## src/rtl/fp_pkg.sv

```systemverilog
// Shared definitions for the floating-point multiplier: FSM states, flag bit
// positions and field-classification helpers usable for any exponent/fraction
// width up to a 64-bit encoding.
package fp_pkg;

  typedef enum logic [2:0] {
    IDLE,
    UNPACK,
    MULT,
    NORM,
    ROUND,
    DONE
  } state_t;

  // Bit positions inside the 4-bit flags word {invalid, overflow, underflow, inexact}
  localparam int FLG_INV = 3;
  localparam int FLG_OVF = 2;
  localparam int FLG_UNF = 1;
  localparam int FLG_INX = 0;

  // Callers pass the whole encoding zero-extended to 64 bits.
  function automatic logic [63:0] fp_exp_field(input int exp_w, input int man_w,
                                               input logic [63:0] x);
    return (x >> man_w) & ((64'd1 << exp_w) - 64'd1);
  endfunction

  function automatic logic [63:0] fp_frac_field(input int man_w, input logic [63:0] x);
    return x & ((64'd1 << man_w) - 64'd1);
  endfunction

  function automatic logic fp_is_nan(input int exp_w, input int man_w, input logic [63:0] x);
    return (fp_exp_field(exp_w, man_w, x) == ((64'd1 << exp_w) - 64'd1)) &&
           (fp_frac_field(man_w, x) != 64'd0);
  endfunction

  function automatic logic fp_is_inf(input int exp_w, input int man_w, input logic [63:0] x);
    return (fp_exp_field(exp_w, man_w, x) == ((64'd1 << exp_w) - 64'd1)) &&
           (fp_frac_field(man_w, x) == 64'd0);
  endfunction

  // Denormals are flushed: any operand with a zero exponent field counts as zero.
  function automatic logic fp_is_zero(input int exp_w, input int man_w, input logic [63:0] x);
    return fp_exp_field(exp_w, man_w, x) == 64'd0;
  endfunction

  // Positive quiet NaN: exponent all ones, fraction MSB set.
  function automatic logic [63:0] fp_qnan(input int exp_w, input int man_w);
    return (((64'd1 << exp_w) - 64'd1) << man_w) | (64'd1 << (man_w - 1));
  endfunction

endpackage

```

## src/rtl/fp_mant_shiftadd.sv

```systemverilog
// Iterative radix-2 shift-add unsigned multiplier. start loads the operands;
// one partial product is accumulated per cycle for N cycles. done is high
// during the cycle whose edge performs the final step, so product is complete
// in the cycle after done.
module fp_mant_shiftadd #(
  parameter int N = 24
) (
  input  logic           clk,
  input  logic           rst,
  input  logic           start,
  input  logic [N-1:0]   mcand,
  input  logic [N-1:0]   mplier,
  output logic           done,
  output logic [2*N-1:0] product
);

  localparam int CW = $clog2(N);

  logic [CW-1:0]  cnt_reg;
  logic           busy_reg;
  logic [N-1:0]   mcand_reg;
  logic [2*N-1:0] prod_reg;
  logic [N:0]     sum_next;
  logic [2*N-1:0] prod_next;

  // One step: add the multiplicand to the upper half when the multiplier LSB is set, then shift right.
  always_comb begin
    sum_next  = {1'b0, prod_reg[2*N-1:N]} + (prod_reg[0] ? {1'b0, mcand_reg} : '0);
    prod_next = {sum_next, prod_reg[N-1:1]};
  end

  // Operand load on start, then count down from N-1 to 0 applying one step per cycle.
  always_ff @(posedge clk) begin
    if (rst) begin
      busy_reg  <= 1'b0;
      cnt_reg   <= '0;
      mcand_reg <= '0;
      prod_reg  <= '0;
    end else if (start) begin
      busy_reg  <= 1'b1;
      cnt_reg   <= CW'(N - 1);
      mcand_reg <= mcand;
      prod_reg  <= {{N{1'b0}}, mplier};
    end else if (busy_reg) begin
      prod_reg <= prod_next;
      if (cnt_reg == '0) busy_reg <= 1'b0;
      else               cnt_reg  <= cnt_reg - 1'b1;
    end
  end

  assign done    = busy_reg && (cnt_reg == '0);
  assign product = prod_reg;

endmodule

```

## src/rtl/fp_mul_iterative_pipe.sv

```systemverilog
// Sequential floating-point multiplier with valid/ready on both sides.
// Fixed latency for every operand class: specials are resolved at unpack time
// but still travel through the multiply/normalise/round states.
module fp_mul_iterative_pipe
  import fp_pkg::*;
#(
  parameter int EXP_W   = 8,
  parameter int MAN_W   = 23,
  parameter int RND_RNE = 1,
  localparam int W      = 1 + EXP_W + MAN_W
) (
  input  logic         clk,
  input  logic         rst,
  input  logic         in_valid,
  output logic         in_ready,
  input  logic [W-1:0] a,
  input  logic [W-1:0] b,
  output logic         out_valid,
  input  logic         out_ready,
  output logic [W-1:0] result,
  output logic [3:0]   flags
);

  localparam int M    = MAN_W + 1;
  localparam int EW   = EXP_W + 2;
  localparam logic signed [EW-1:0] BIAS_S = EW'(2 ** (EXP_W - 1) - 1);
  localparam logic signed [EW-1:0] EMAX_S = EW'(2 ** EXP_W - 1);
  localparam logic signed [EW-1:0] ONE_S  = EW'(1);
  localparam logic signed [EW-1:0] ZERO_S = EW'(0);

  state_t state_reg, state_next;

  logic [W-1:0]          a_reg, b_reg;
  logic                  sign_reg;
  logic                  spec_reg;
  logic [W-1:0]          spec_res_reg;
  logic [3:0]            spec_flg_reg;
  logic signed [EW-1:0]  exp_reg;
  logic [2*M-1:0]        norm_reg;
  logic [W-1:0]          result_reg;
  logic [3:0]            flags_reg;

  logic                  mul_start, mul_done;
  logic [2*M-1:0]        mul_product;

  logic                  a_nan, b_nan, a_inf, b_inf, a_zero, b_zero, sign_ab;
  logic                  spec_hit;
  logic [W-1:0]          spec_res;
  logic [3:0]            spec_flg;

  logic [M-1:0]          mant;
  logic                  guard_bit, sticky_bit, round_up;
  logic [M:0]            mant_rnd;
  logic signed [EW-1:0]  exp_rnd;
  logic [MAN_W-1:0]      frac_rnd;
  logic [W-1:0]          res_rnd;
  logic [3:0]            flg_rnd;

  assign a_nan   = fp_is_nan(EXP_W, MAN_W, 64'(a_reg));
  assign b_nan   = fp_is_nan(EXP_W, MAN_W, 64'(b_reg));
  assign a_inf   = fp_is_inf(EXP_W, MAN_W, 64'(a_reg));
  assign b_inf   = fp_is_inf(EXP_W, MAN_W, 64'(b_reg));
  assign a_zero  = fp_is_zero(EXP_W, MAN_W, 64'(a_reg));
  assign b_zero  = fp_is_zero(EXP_W, MAN_W, 64'(b_reg));
  assign sign_ab = a_reg[W-1] ^ b_reg[W-1];

  // Special-operand result in priority order: NaN, inf*0, inf, zero.
  always_comb begin
    spec_hit = 1'b1;
    spec_res = '0;
    spec_flg = '0;
    if (a_nan || b_nan) begin
      spec_res = W'(fp_qnan(EXP_W, MAN_W));
    end else if ((a_inf && b_zero) || (a_zero && b_inf)) begin
      spec_res          = W'(fp_qnan(EXP_W, MAN_W));
      spec_flg[FLG_INV] = 1'b1;
    end else if (a_inf || b_inf) begin
      spec_res = {sign_ab, {EXP_W{1'b1}}, {MAN_W{1'b0}}};
    end else if (a_zero || b_zero) begin
      spec_res = {sign_ab, {(W-1){1'b0}}};
    end else begin
      spec_hit = 1'b0;
    end
  end

  assign mul_start = (state_reg == UNPACK);

  fp_mant_shiftadd #(.N(M)) u_mant (
    .clk     (clk),
    .rst     (rst),
    .start   (mul_start),
    .mcand   ({1'b1, a_reg[MAN_W-1:0]}),
    .mplier  ({1'b1, b_reg[MAN_W-1:0]}),
    .done    (mul_done),
    .product (mul_product)
  );

  // Round the normalised product: guard is the first dropped bit, everything below folds into sticky.
  always_comb begin
    mant       = norm_reg[2*M-1:M];
    guard_bit  = norm_reg[M-1];
    sticky_bit = |norm_reg[M-2:0];
    round_up   = (RND_RNE != 0) && guard_bit && (sticky_bit || mant[0]);
    mant_rnd   = {1'b0, mant} + {{M{1'b0}}, round_up};
    exp_rnd    = mant_rnd[M] ? exp_reg + ONE_S : exp_reg;
    frac_rnd   = mant_rnd[M] ? mant_rnd[MAN_W:1] : mant_rnd[MAN_W-1:0];
    res_rnd    = {sign_reg, exp_rnd[EXP_W-1:0], frac_rnd};
    flg_rnd    = '0;
    flg_rnd[FLG_INX] = guard_bit | sticky_bit;
    if (spec_reg) begin
      res_rnd = spec_res_reg;
      flg_rnd = spec_flg_reg;
    end else if (exp_rnd >= EMAX_S) begin
      res_rnd          = {sign_reg, {EXP_W{1'b1}}, {MAN_W{1'b0}}};
      flg_rnd[FLG_OVF] = 1'b1;
      flg_rnd[FLG_INX] = 1'b1;
    end else if (exp_rnd <= ZERO_S) begin
      res_rnd          = {sign_reg, {(W-1){1'b0}}};
      flg_rnd[FLG_UNF] = 1'b1;
    end
  end

  // Next-state logic and handshake outputs.
  always_comb begin
    state_next = state_reg;
    in_ready   = (state_reg == IDLE) && !rst;
    out_valid  = (state_reg == DONE);
    case (state_reg)
      IDLE:    if (in_valid && in_ready) state_next = UNPACK;
      UNPACK:  state_next = MULT;
      MULT:    if (mul_done) state_next = NORM;
      NORM:    state_next = ROUND;
      ROUND:   state_next = DONE;
      DONE:    if (out_ready) state_next = IDLE;
      default: state_next = IDLE;
    endcase
  end

  // State register.
  always_ff @(posedge clk) begin
    if (rst) state_reg <= IDLE;
    else     state_reg <= state_next;
  end

  // Datapath: operand capture, classification, exponent sum, normalisation and result hold.
  always_ff @(posedge clk) begin
    if (rst) begin
      a_reg        <= '0;
      b_reg        <= '0;
      sign_reg     <= 1'b0;
      spec_reg     <= 1'b0;
      spec_res_reg <= '0;
      spec_flg_reg <= '0;
      exp_reg      <= '0;
      norm_reg     <= '0;
      result_reg   <= '0;
      flags_reg    <= '0;
    end else begin
      if (in_valid && in_ready) begin
        a_reg <= a;
        b_reg <= b;
      end
      if (state_reg == UNPACK) begin
        sign_reg     <= sign_ab;
        spec_reg     <= spec_hit;
        spec_res_reg <= spec_res;
        spec_flg_reg <= spec_flg;
        exp_reg      <= signed'({2'b00, a_reg[W-2:MAN_W]}) +
                        signed'({2'b00, b_reg[W-2:MAN_W]}) - BIAS_S;
      end
      // Place the leading one at the top bit; a product >= 2.0 bumps the exponent.
      if (state_reg == NORM) begin
        if (mul_product[2*M-1]) begin
          norm_reg <= mul_product;
          exp_reg  <= exp_reg + ONE_S;
        end else begin
          norm_reg <= {mul_product[2*M-2:0], 1'b0};
        end
      end
      if (state_reg == ROUND) begin
        result_reg <= res_rnd;
        flags_reg  <= flg_rnd;
      end
    end
  end

  assign result = result_reg;
  assign flags  = flags_reg;

endmodule
```

## config.mk

```make
export PLATFORM = asap7
export DESIGN_NAME = fp_mul_iterative_pipe
export DESIGN_NICKNAME = d
export VERILOG_FILES = /design/src/rtl/fp_pkg.sv /design/src/rtl/fp_mant_shiftadd.sv /design/src/rtl/fp_mul_iterative_pipe.sv
export SDC_FILE = /design/constraint.sdc
export NUM_CORES = 1
export LEC_CHECK = 0
export ABC_AREA = 1
export BUFFER_PORTS_ARGS = -buffer_cell BUFx4_ASAP7_75t_R
export CORE_ASPECT_RATIO = 1.25
export CORE_MARGIN = 1
export CORE_UTILIZATION = 37
export CORNER = WC
export DETAILED_ROUTE_END_ITERATION = 6
export PLACE_DENSITY = 0.58
export SETUP_SLACK_MARGIN = 10.0
export SYNTH_ARGS = -nofsm -noshare
export SYNTH_HDL_FRONTEND = slang
export SYNTH_SLANG_ARGS = --single-unit
```

## constraint.sdc

```tcl
# times in ps, capacitances in fF
create_clock -name clk -period 930 [get_ports clk]
set_input_delay 93 -clock clk [delete_from_list [all_inputs] [get_ports clk]]
set_output_delay 93 -clock clk [all_outputs]
set_load 5 [all_outputs]
```

* After elaboration in Yosys (flattened, before gate mapping)
Index checks and enable logic that the tools add are counted.
** Storage, ports and cells
- Output and inout bits :: 38
- Word-level logic and storage cells :: 107
- Input port bits :: 68
- Bits in registers :: 274
** Operators by class
- Reductions and logical operators :: 30
- Bitwise operators :: 3
- Mux-type cells :: 38
- $lt $le $gt $ge :: 2
- Eq/ne operators :: 11
- Add/subtract/negate cells :: 6
** Operator list (count)
- $logic_not A64 Y1 :: 4
- $mux W32 :: 5
- $reduce_bool A64 Y1 :: 2
- $mux W24 :: 3
- $mux W31 :: 2
- $mux W48 :: 1
- $mux W10 :: 4
- $add A24 B1 Y25 :: 1
- $add A24 B24 Y25 :: 1
- $mux W23 :: 1
- $reduce_or A23 Y1 :: 1
- $pmux W3 S6 :: 1
- $eq A8 B8 Y1 const B :: 2
- $mux W5 :: 3
- $mux W1 :: 14
- $mux W3 :: 4
- $add A10 B2 Y10 const B :: 1
- $ge A10 B9 Y1 const B :: 1
- $le A10 B1 Y1 const B :: 1
- $logic_and A1 B1 Y1 :: 10
- $sub A9 B7 Y10 const B :: 1
- $add A8 B8 Y9 :: 1
- $eq A3 B2 Y1 const B :: 2
- $eq A3 B3 Y1 const B :: 2
- other kinds (15) :: 22

* Longest topological paths before layout
Gate-level depths: netlist of the first run.
- Depth after elaboration :: 9
- Depth in mapped cells :: 15

* By module
A second synthesis of the first run with hierarchy kept.
** Second synthesis, totals
- Cells, all modules :: 1847
- Area, all modules :: 220.960 um^2
** Modules (own cells, without submodules)
- fp_mul_iterative_pipe :: instances 1, seq. area each 48.697 um^2, area each 140.172 um^2, cells each 1159
- fp_mant_shiftadd :: instances 1, seq. area each 22.745 um^2, area each 80.788 um^2, cells each 688

* Least setup slack after synthesis of the first run
OpenSTA, ideal clock, no wires.
- Kind :: reg-to-reg
- Start :: register a_reg[24]
- End :: register exp_reg[8]
- Setup slack :: 272.6 ps
- Data required time :: 921.5 ps
- Period minus slack after synthesis :: 657.4 ps
- Library setup time :: 8.5 ps
- Cell stages (with the launch flop) :: 15
- Arrival :: 648.9 ps
- Cells stage by stage :: DFFHQNx1 > XOR2x2 > INVx1 > NOR2x1 > FAx1 > MAJx2 > MAJx2 > OA21x2 > OA21x2 > FAx1 > OR3x1 > AND3x1 > AOI21x1 > OA211x2 > BUFx2
** Between the ends
- Cells in the longest elaborated chain, start to end :: 5
** Ends and longest elaborated chain
- start, declared :: line fp_mul_iterative_pipe.sv:33 : logic [W-1:0] a_reg, b_reg;
- start signal, assigned :: line fp_mul_iterative_pipe.sv:148 : a_reg <= '0;
- start signal, assigned :: line fp_mul_iterative_pipe.sv:160 : a_reg <= a;
- $add A8 B8 Y9 * :: line fp_mul_iterative_pipe.sv:168 : exp_reg <= signed'({2'b00, a_reg[W-2:MAN_W]}) +
- $sub A9 B7 Y10 * :: line fp_mul_iterative_pipe.sv:169 : signed'({2'b00, b_reg[W-2:MAN_W]}) - BIAS_S;
- $mux W10 * :: line fp_mul_iterative_pipe.sv:163 : if (state_reg == UNPACK) begin
- $mux W10 :: line fp_mul_iterative_pipe.sv:173 : if (mul_product[2*M-1]) begin
- $mux W10 * :: line fp_mul_iterative_pipe.sv:172 : if (state_reg == NORM) begin
- end signal, assigned :: line fp_mul_iterative_pipe.sv:168
- end signal, assigned :: line fp_mul_iterative_pipe.sv:175 : exp_reg <= exp_reg + ONE_S;
- end, declared :: line fp_mul_iterative_pipe.sv:38 : logic signed [EW-1:0] exp_reg;
Mark *: on every way between the ends. The rest lies on a longest branch, timed or not.
A chain may end at the register's enable or synchronous reset.

* Worst setup path after layout of the first run
- Start :: register norm_reg[24]
- End :: register result_reg[11], in the netlist result[11]
** Between the ends
- Cells in the longest elaborated chain, start to end :: 8
- Elaborated cells between the ends (all ways) :: 10
** Ends and longest elaborated chain
- start, declared :: line fp_mul_iterative_pipe.sv:39 : logic [2*M-1:0] norm_reg;
- start signal, assigned :: line fp_mul_iterative_pipe.sv:174 : norm_reg <= mul_product;
- start signal, assigned :: line fp_mul_iterative_pipe.sv:177 : norm_reg <= {mul_product[2*M-2:0], 1'b0};
- $logic_or A1 B1 Y1 :: line fp_mul_iterative_pipe.sv:103 : round_up = (RND_RNE != 0) && guard_bit && (sticky_bit || mant[0]);
- $logic_and A1 B1 Y1 :: line fp_mul_iterative_pipe.sv:103
- $add A24 B1 Y25 * :: line fp_mul_iterative_pipe.sv:104 : mant_rnd = {1'b0, mant} + {{M{1'b0}}, round_up};
- $mux W10 :: line fp_mul_iterative_pipe.sv:105 : exp_rnd = mant_rnd[M] ? exp_reg + ONE_S : exp_reg;
- $le A10 B1 Y1 :: line fp_mul_iterative_pipe.sv:117 : end else if (exp_rnd <= ZERO_S) begin
- $mux W31 :: line fp_mul_iterative_pipe.sv:117
- $mux W31 * :: line fp_mul_iterative_pipe.sv:113 : end else if (exp_rnd >= EMAX_S) begin
- $mux W32 * :: line fp_mul_iterative_pipe.sv:110 : if (spec_reg) begin
- end signal, assigned :: line fp_mul_iterative_pipe.sv:181 : result_reg <= res_rnd;
- end, declared :: line fp_mul_iterative_pipe.sv:40 : logic [W-1:0] result_reg;
Marks and branches as above.

==> metrics.yaml, run 1 <==
sta:
  worst-slew-pin-transition_ps: 260
  rsz0062_at_grt: "false"
  max-slew-margin-rel: 0.188
  setup_viol: 0
  post-route-period-util: 0.777
  skew_ps: 11.1
  tns_ps: 0
  final-hold-violation-count: 0
  fmax_ghz: 1.38
  finalMaxSlewViolations: 0
  min_period_ps: 723
worst_setup_path:
  worst-endpoint-required_ps: 1021
  slowest_cell_on_crit_path: "NOR2x2"
  critical-path-max-stage-delay_ps: 114
  critical_path.startpoint_type: "flop"
  cp_cell_sequence: "NOR2x2 -> NAND2x2 -> NOR2x2 -> NAND2x2 -> NOR2x1 -> XOR2x2 -> NAND2x2 -> INVx2 -> NAND2x1 -> OAI21x1 -> NOR2x2 -> NAND3x1 -> AOI21x1"
  worstSetupEndpointType: "flop"
  critPathMaxFanout: 23
  wp_buf_inv: 1
  worst_ep_arrival_time_ps: 814
  criticalPathCategory: "flop to flop"
  timing.critical_path.max_delay_family: "simple AND/OR/NAND/NOR gates"
cts:
  tritoncts_num_sinks: 245
  cts.hold.buffers_added: 0
  ctsRootBufferMaster: "BUFx8"
  cts_resized: 0
  cts_post_setup_buffers_inserted: 0
  clock_latency_on_the_worst_skew_pair_ps: 122
  cts.path.max_buffers: 3
  htreeDepth: 1
  cts.reportedPaths.clkPinSlew_ps: 23
  clock_buffer_count_from_cts: 16
  cts_tree: "done"
job:
  maxCapViolations: 0
logic_synthesis:
  netlist.area_leader.share: 0.340
  total_standard_cell_area_after_synthesis_um2: 210
  synth_area_per_cell_um2: 0.120
  post_synth_inst_count: 1757
  postSynthRegisterBits: 245
  synth_top_cells_by_count: "245 x DFFHQNx1, 224 x INVx1, 176 x AO21x1"
  synth.area.top_cells: "DFFHQNx1 34%, AO21x1 7.3%, AOI21x1 7.0%"
  synth.yosys.seq_area_share: 0.340
  synth_nets: 1830
  synth-warning-count: 1
  asyncSetResetFlopFracSynth: 0
  synth-main-ff-cell: "DFFHQNx1"
  post-synth-top-count-cell: "DFFHQNx1"
  yosysTopAreaCell: "DFFHQNx1"
  synth.distinct_cells: 37
cells_and_area:
  num_antenna_cells: 0
  final.fill_count: 2836
  fraction_of_final_layout_cells_with_drive_strength_greater_than_1: 0.273
  area_growth_pct: 6.75
  fin_nets: 1830
  finish.instance_area_um2: 224
routing:
  routed_m3_length_mm: 2.02
  drt-pass1-iter-count: 4
  via_density_per_instance: 7.05
  drt.antenna.violating_nets: 0
  top_layer: "M5"
  wl_m2_mm: 1.76
  finalWirelength_mm: 4.12
  route.detailed.wl_per_inst_um: 2.10
  drc_errors: 0
  route.vias.total: 13838
  drt_first_iter_violations: 227
  wl_m4_um: 267
floorplan:
  floorplan.initialDensity: 0.373
  dieWidth_um: 23.3
  ioPinCount: 106
  area_of_the_core_region_um2: 563
  die_height_um: 28.7
  site_row_count: 98
  dieArea_um2: 668
hold_path:
  min-delay-path-class: "primary input to flop"
placement:
  gpl.final_weighted_congestion: 0.584
  io_buffer_count: 105
  hpwl_mm: 3.07
  dpl_cell_area_um2: 218
outcome:
  status: "completed"
pwr:
  max-vdd-ir-drop_uv: 2060
  report.power.total_mw: 0.991
  power_per_cell_area_nw_per_um2: 4420
  static-leakage-power_nw: 3010
global_routing:
  grt_first_pass_wirelength_mm: 6.57
  overflow: 0
  grtUsageTotal: 0.0742
  grt_max_degree: 66
  via_count_of_the_first_global_routing_pass: 13165
==> routing by layer <==
metal  vias up  global-route usage
M7           -                   0
M6           0                   0
M5           0              0.0126
M4          62              0.0132
M3         451               0.154
M2        7555               0.180
M1        5770                   -
==> cells by family after synthesis <==
family / Yosys count / share of synthesized area
adders and majority gates: 7 / 0.00610
AOI/OAI and AO/OA: 564 / 0.285
DFF: 245 / 0.340
and+or+nand+nor: 519 / 0.230
buffers and inverters: 370 / 0.0992
xor gates and xnor gates: 52 / 0.0397
==> power by group <==
group	switching [mW]	leakage, nW	internal [mW]	total, mW
logic	0.218	2220	0.172	0.392
registers	0.0498	642	0.343	0.394
clock network	0.0893	145	0.116	0.205
==> worst register-to-register path: cells and delay by family, from the launching register on <==
kind | cells | stage delay, ps
compound gates | 2 | 49
simple gates | 9 | 454
xor+xnor | 1 | 71
buf+inv | 1 | 15
flops | 1 | 104
==> final cells by class <==
cell class | count | area, um2 | share of cell area
inverter | 228 | 10.2 | 0.0453
multi-input combinational | 1142 | 118 | 0.525
clock inverter | 4 | 0.365 | 0.00162
timing repair buffer | 124 | 12.3 | 0.0548
tap | 196 | 5.72 | 0.0255
clock buffer | 24 | 6.46 | 0.0288
sequential | 245 | 71.5 | 0.319
==> cells in the final DEF, fill, tap and decap left out, drive strengths merged, types with 4 or more instances in the layout <==
master and count:
AND5 5, DFFHQN 245, OA21 133, OR2 7, BUF 148, AO21 176, XOR2 44, OR3 44
XNOR2 8, NAND2 136, OA211 46, NOR2 147, AOI21 127, AND2 47, AND3 87, OA22 21
NAND3 26, OAI21 45, OR4 4, FA 5, INV 232, AO32 5, AND4 12
==> final timing paths <==
check / start / to / slack [ps] / depth (start not counted)
min: b[11] / b_reg[11] / 16 / 2
min reg2reg: spec_res_reg[30] / spec_res_reg[30] / 84 / 1
max: norm_reg[24] / result[11] / 207 / 13
max reg2reg: norm_reg[24] / result[11] / 207 / 13
==> stage by stage <==
stage	utilization	std cells	setup WS, ps	hold slack [ps]
finish	0.399	1963	207	16.0
global route	0.399	1963	172	5.75
CTS	0.399	1963	204	11.3
detailed placement	0.387	1935	209	82.6
global placement	0.387	1935	226	82.7
floorplan	-	1757	273	75.5
No activity file was read; power rests on OpenSTA's default activity.
==> run 2, diff against run 1 <==
Clock period 930 ps to 675 ps, I/O delays scaled along.
==> run 2 against run 1 <==
Core utilization rose by 0.49 points; sequential cell count stayed put; first-iteration DRC count increased by 15%; final cell count increased by 1.7%; worst setup slack got worse by 170 ps; clock skew up 0.87 ps; final area rose by 1.2%.
==> metrics.yaml, run 2 (synthesis results as in run 1) <==
worst_setup_path:
  rr_startpoint: "b_reg[24]"  # was norm_reg[24]
  worst-endpoint-required_ps: 786  # was 1021 ps
  critical_path.startpoint_type: "flop"  # unchanged
  r2r.worst_path.cells: 13  # unchanged
  worst_ep_arrival_time_ps: 747  # was 814 ps
  reg2reg_setup_slack_ps: 40  # was 207 ps
  criticalPathCategory: "flop to flop"  # unchanged
  critical_path.startpoint: "b_reg[24]"  # was norm_reg[24]
  regToRegEndpoint: "exp_reg[8]"  # was result[11]
  critPathMaxFanout: 4  # was 23
  worstSetupEndpointType: "flop"  # unchanged
  setup.worst_path.end: "exp_reg[8]"  # was result[11]
global_routing:
  grt_first_pass_wirelength_mm: 6.63  # was 6.57 mm
  grtUsageTotal: 0.0746  # was 0.0742
  via_count_of_the_first_global_routing_pass: 13255  # was 13,165
  overflow: 0  # unchanged
  grt_max_degree: 97  # was 66
routing:
  drt_first_iter_violations: 261  # was 227
  drc_errors: 0  # unchanged
  drt.antenna.violating_nets: 0  # unchanged
  drt-pass1-iter-count: 3  # was 4
  route.vias.total: 14204  # was 13,838
  via_density_per_instance: 7.11  # was 7.05
  finalWirelength_mm: 4.17  # was 4.12 mm
  route.detailed.wl_per_inst_um: 2.09  # was 2.10 um
sta:
  tns_ps: 0  # unchanged
  post-route-period-util: 0.941  # was 0.777
  rsz0062_at_grt: "false"  # unchanged
  setup_viol: 0  # unchanged
  skew_ps: 12.0  # was 11.1 ps
  max-slew-margin-rel: 0.189  # was 0.188
  min_period_ps: 635  # was 723 ps
  fmax_ghz: 1.57  # was 1.38 GHz
  finalMaxSlewViolations: 0  # unchanged
  worst-slew-pin-transition_ps: 260  # about the same
  final-hold-violation-count: 0  # unchanged
cells_and_area:
  final_common_cell: "DFFHQNx1"  # unchanged
  num_antenna_cells: 0  # unchanged
  final_core_util: 0.404  # was 0.399
  layout_common_cells: "243 x DFFHQNx1, 216 x INVx1, 176 x AO21x1, 143 x NOR2x1, 133 x OA21x2"  # was 243 x DFFHQNx1, 217 x INVx1, 176 x AO21x1, 144 x NOR2x1, 133 x OA21x2
  instances_no_fill: 1997  # was 1,963
  fraction_of_final_layout_cells_with_drive_strength_greater_than_1: 0.288  # was 0.273
  area_growth_pct: 8.07  # was 6.75%
  final.fill_count: 2829  # was 2,836
  fin_nets: 1864  # was 1,830
cts:
  cts.path.max_buffers: 3  # unchanged
  clock_latency_on_the_worst_skew_pair_ps: 122  # about the same
  htreeDepth: 1  # unchanged
  ctsRootBufferMaster: "BUFx8"  # unchanged
  cts_tree: "done"  # unchanged
  tritoncts_num_sinks: 245  # unchanged
  cts.reportedPaths.clkPinSlew_ps: 25  # was 23 ps
  clock_buffer_count_from_cts: 16  # unchanged
placement:
  dp_cells: 1944  # was 1,935
  hpwl_mm: 3.07  # about the same
  io_buffer_count: 105  # unchanged
  gpl.final_weighted_congestion: 0.577  # was 0.584
floorplan:
  ioPinCount: 106  # unchanged
  die_height_um: 28.7  # unchanged
  site_row_count: 98  # unchanged
  dieArea_um2: 668  # unchanged
  area_of_the_core_region_um2: 563  # unchanged
  dieWidth_um: 23.3  # unchanged
  floorplan.initialDensity: 0.373  # unchanged
pwr:
  max-vdd-ir-drop_uv: 4140  # was 2060 uV
  power_per_cell_area_nw_per_um2: 6010  # was 4420 nW/um2
  static-leakage-power_nw: 3060  # was 3010 nW
outcome:
  status: "completed"  # unchanged
job:
  maxCapViolations: 0  # unchanged
hold_path:
  min-delay-path-class: "primary input to flop"  # unchanged
==> run 2: cell count changes in the layout (fill, tap and decap cells not counted), sizes merged <==
cell,previous run,this run
INV,232,231
BUF,148,183
==> run 2: cell type report <==
| cell class | count | area [um2] | area share |
|---|---|---|---|
| Sequential cell | 245 | 71.5 | 0.315 |
| Inverter | 228 | 10.2 | 0.0448 |
| Multi-Input combinational cell | 1142 | 118 | 0.519 |
| Tap cell | 196 | 5.72 | 0.0252 |
| Clock inverter | 3 | 0.277 | 0.00122 |
| Timing Repair Buffer | 158 | 15.3 | 0.0673 |
| Clock buffer | 25 | 6.25 | 0.0275 |
==> run 2: worst min path at each step <==
stage	slack [ps]	from	depth (start not counted)	end
CTS	0.7	a[0]	3	a_reg[0]
detailed placement	82	spec_res_reg[30]	1	spec_res_reg[30]
floorplan	76	spec_res_reg[30]	1	spec_res_reg[30]
global placement	82	spec_res_reg[30]	1	spec_res_reg[30]
finish	6	a[11]	3	a_reg[11]
global route	0.004	b[6]	2	b_reg[6]
==> run 2: report_power, final <==
part,total (mW),internal [mW],switching [mW]
clock network,0.273,0.151,0.122
registers,0.534,0.473,0.0607
logic,0.558,0.245,0.311
total,1.37,0.869,0.494
==> run 2: stage by stage <==
| step | instance area, um2 | power (mW) | hold slack (ps) | setup WS (ps) |
|---|---|---|---|---|
| after floorplan | 210 | 1.04 | 75.5 | 17.6 |
| after global placement | 219 | 1.10 | 82.5 | 40.6 |
| after detailed placement | 219 | 1.10 | 81.6 | 32.9 |
| after CTS | 227 | 1.37 | 0.719 | 27.0 |
| after global routing | 227 | 1.42 | 0.00444 | 11.9 |
| final | 227 | 1.37 | 5.57 | 39.7 |
==> run 2: timing repair <==
item / CTS / global route
endpoints found under the hold margin: 19 / 4
setup endpoints to repair: 0 / 26
setup buffers: 0 / 2
resized for setup: 0 / 3
hold buffers: 19 / 4
==> run 2: per-layer routing <==
metal / part of all wire / track usage / vias to the layer above / wire length (um)
M7: 0 / 0 / - / 0
M6: 0 / 0 / 0 / 0
M5: 0.022 / 0.0142 / 0 / 91
M4: 0.062 / 0.0128 / 60 / 260
M3: 0.49 / 0.153 / 508 / 2030
M2: 0.43 / 0.182 / 7798 / 1780
M1: - / - / 5838 / -
==> run 2: worst max-delay path, stage by stage, from the launching register on <==
cell	delay, ps
DFFHQNx1	98
XOR2x2	64
INVx2	16
NOR2x2	23
FAx1	43
MAJx2	52
MAJx2	46
OA21x2	38
OA21x2	40
FAx1	50
OR3x1	42
AND3x1	41
AOI21x1	15
OA211x2	58
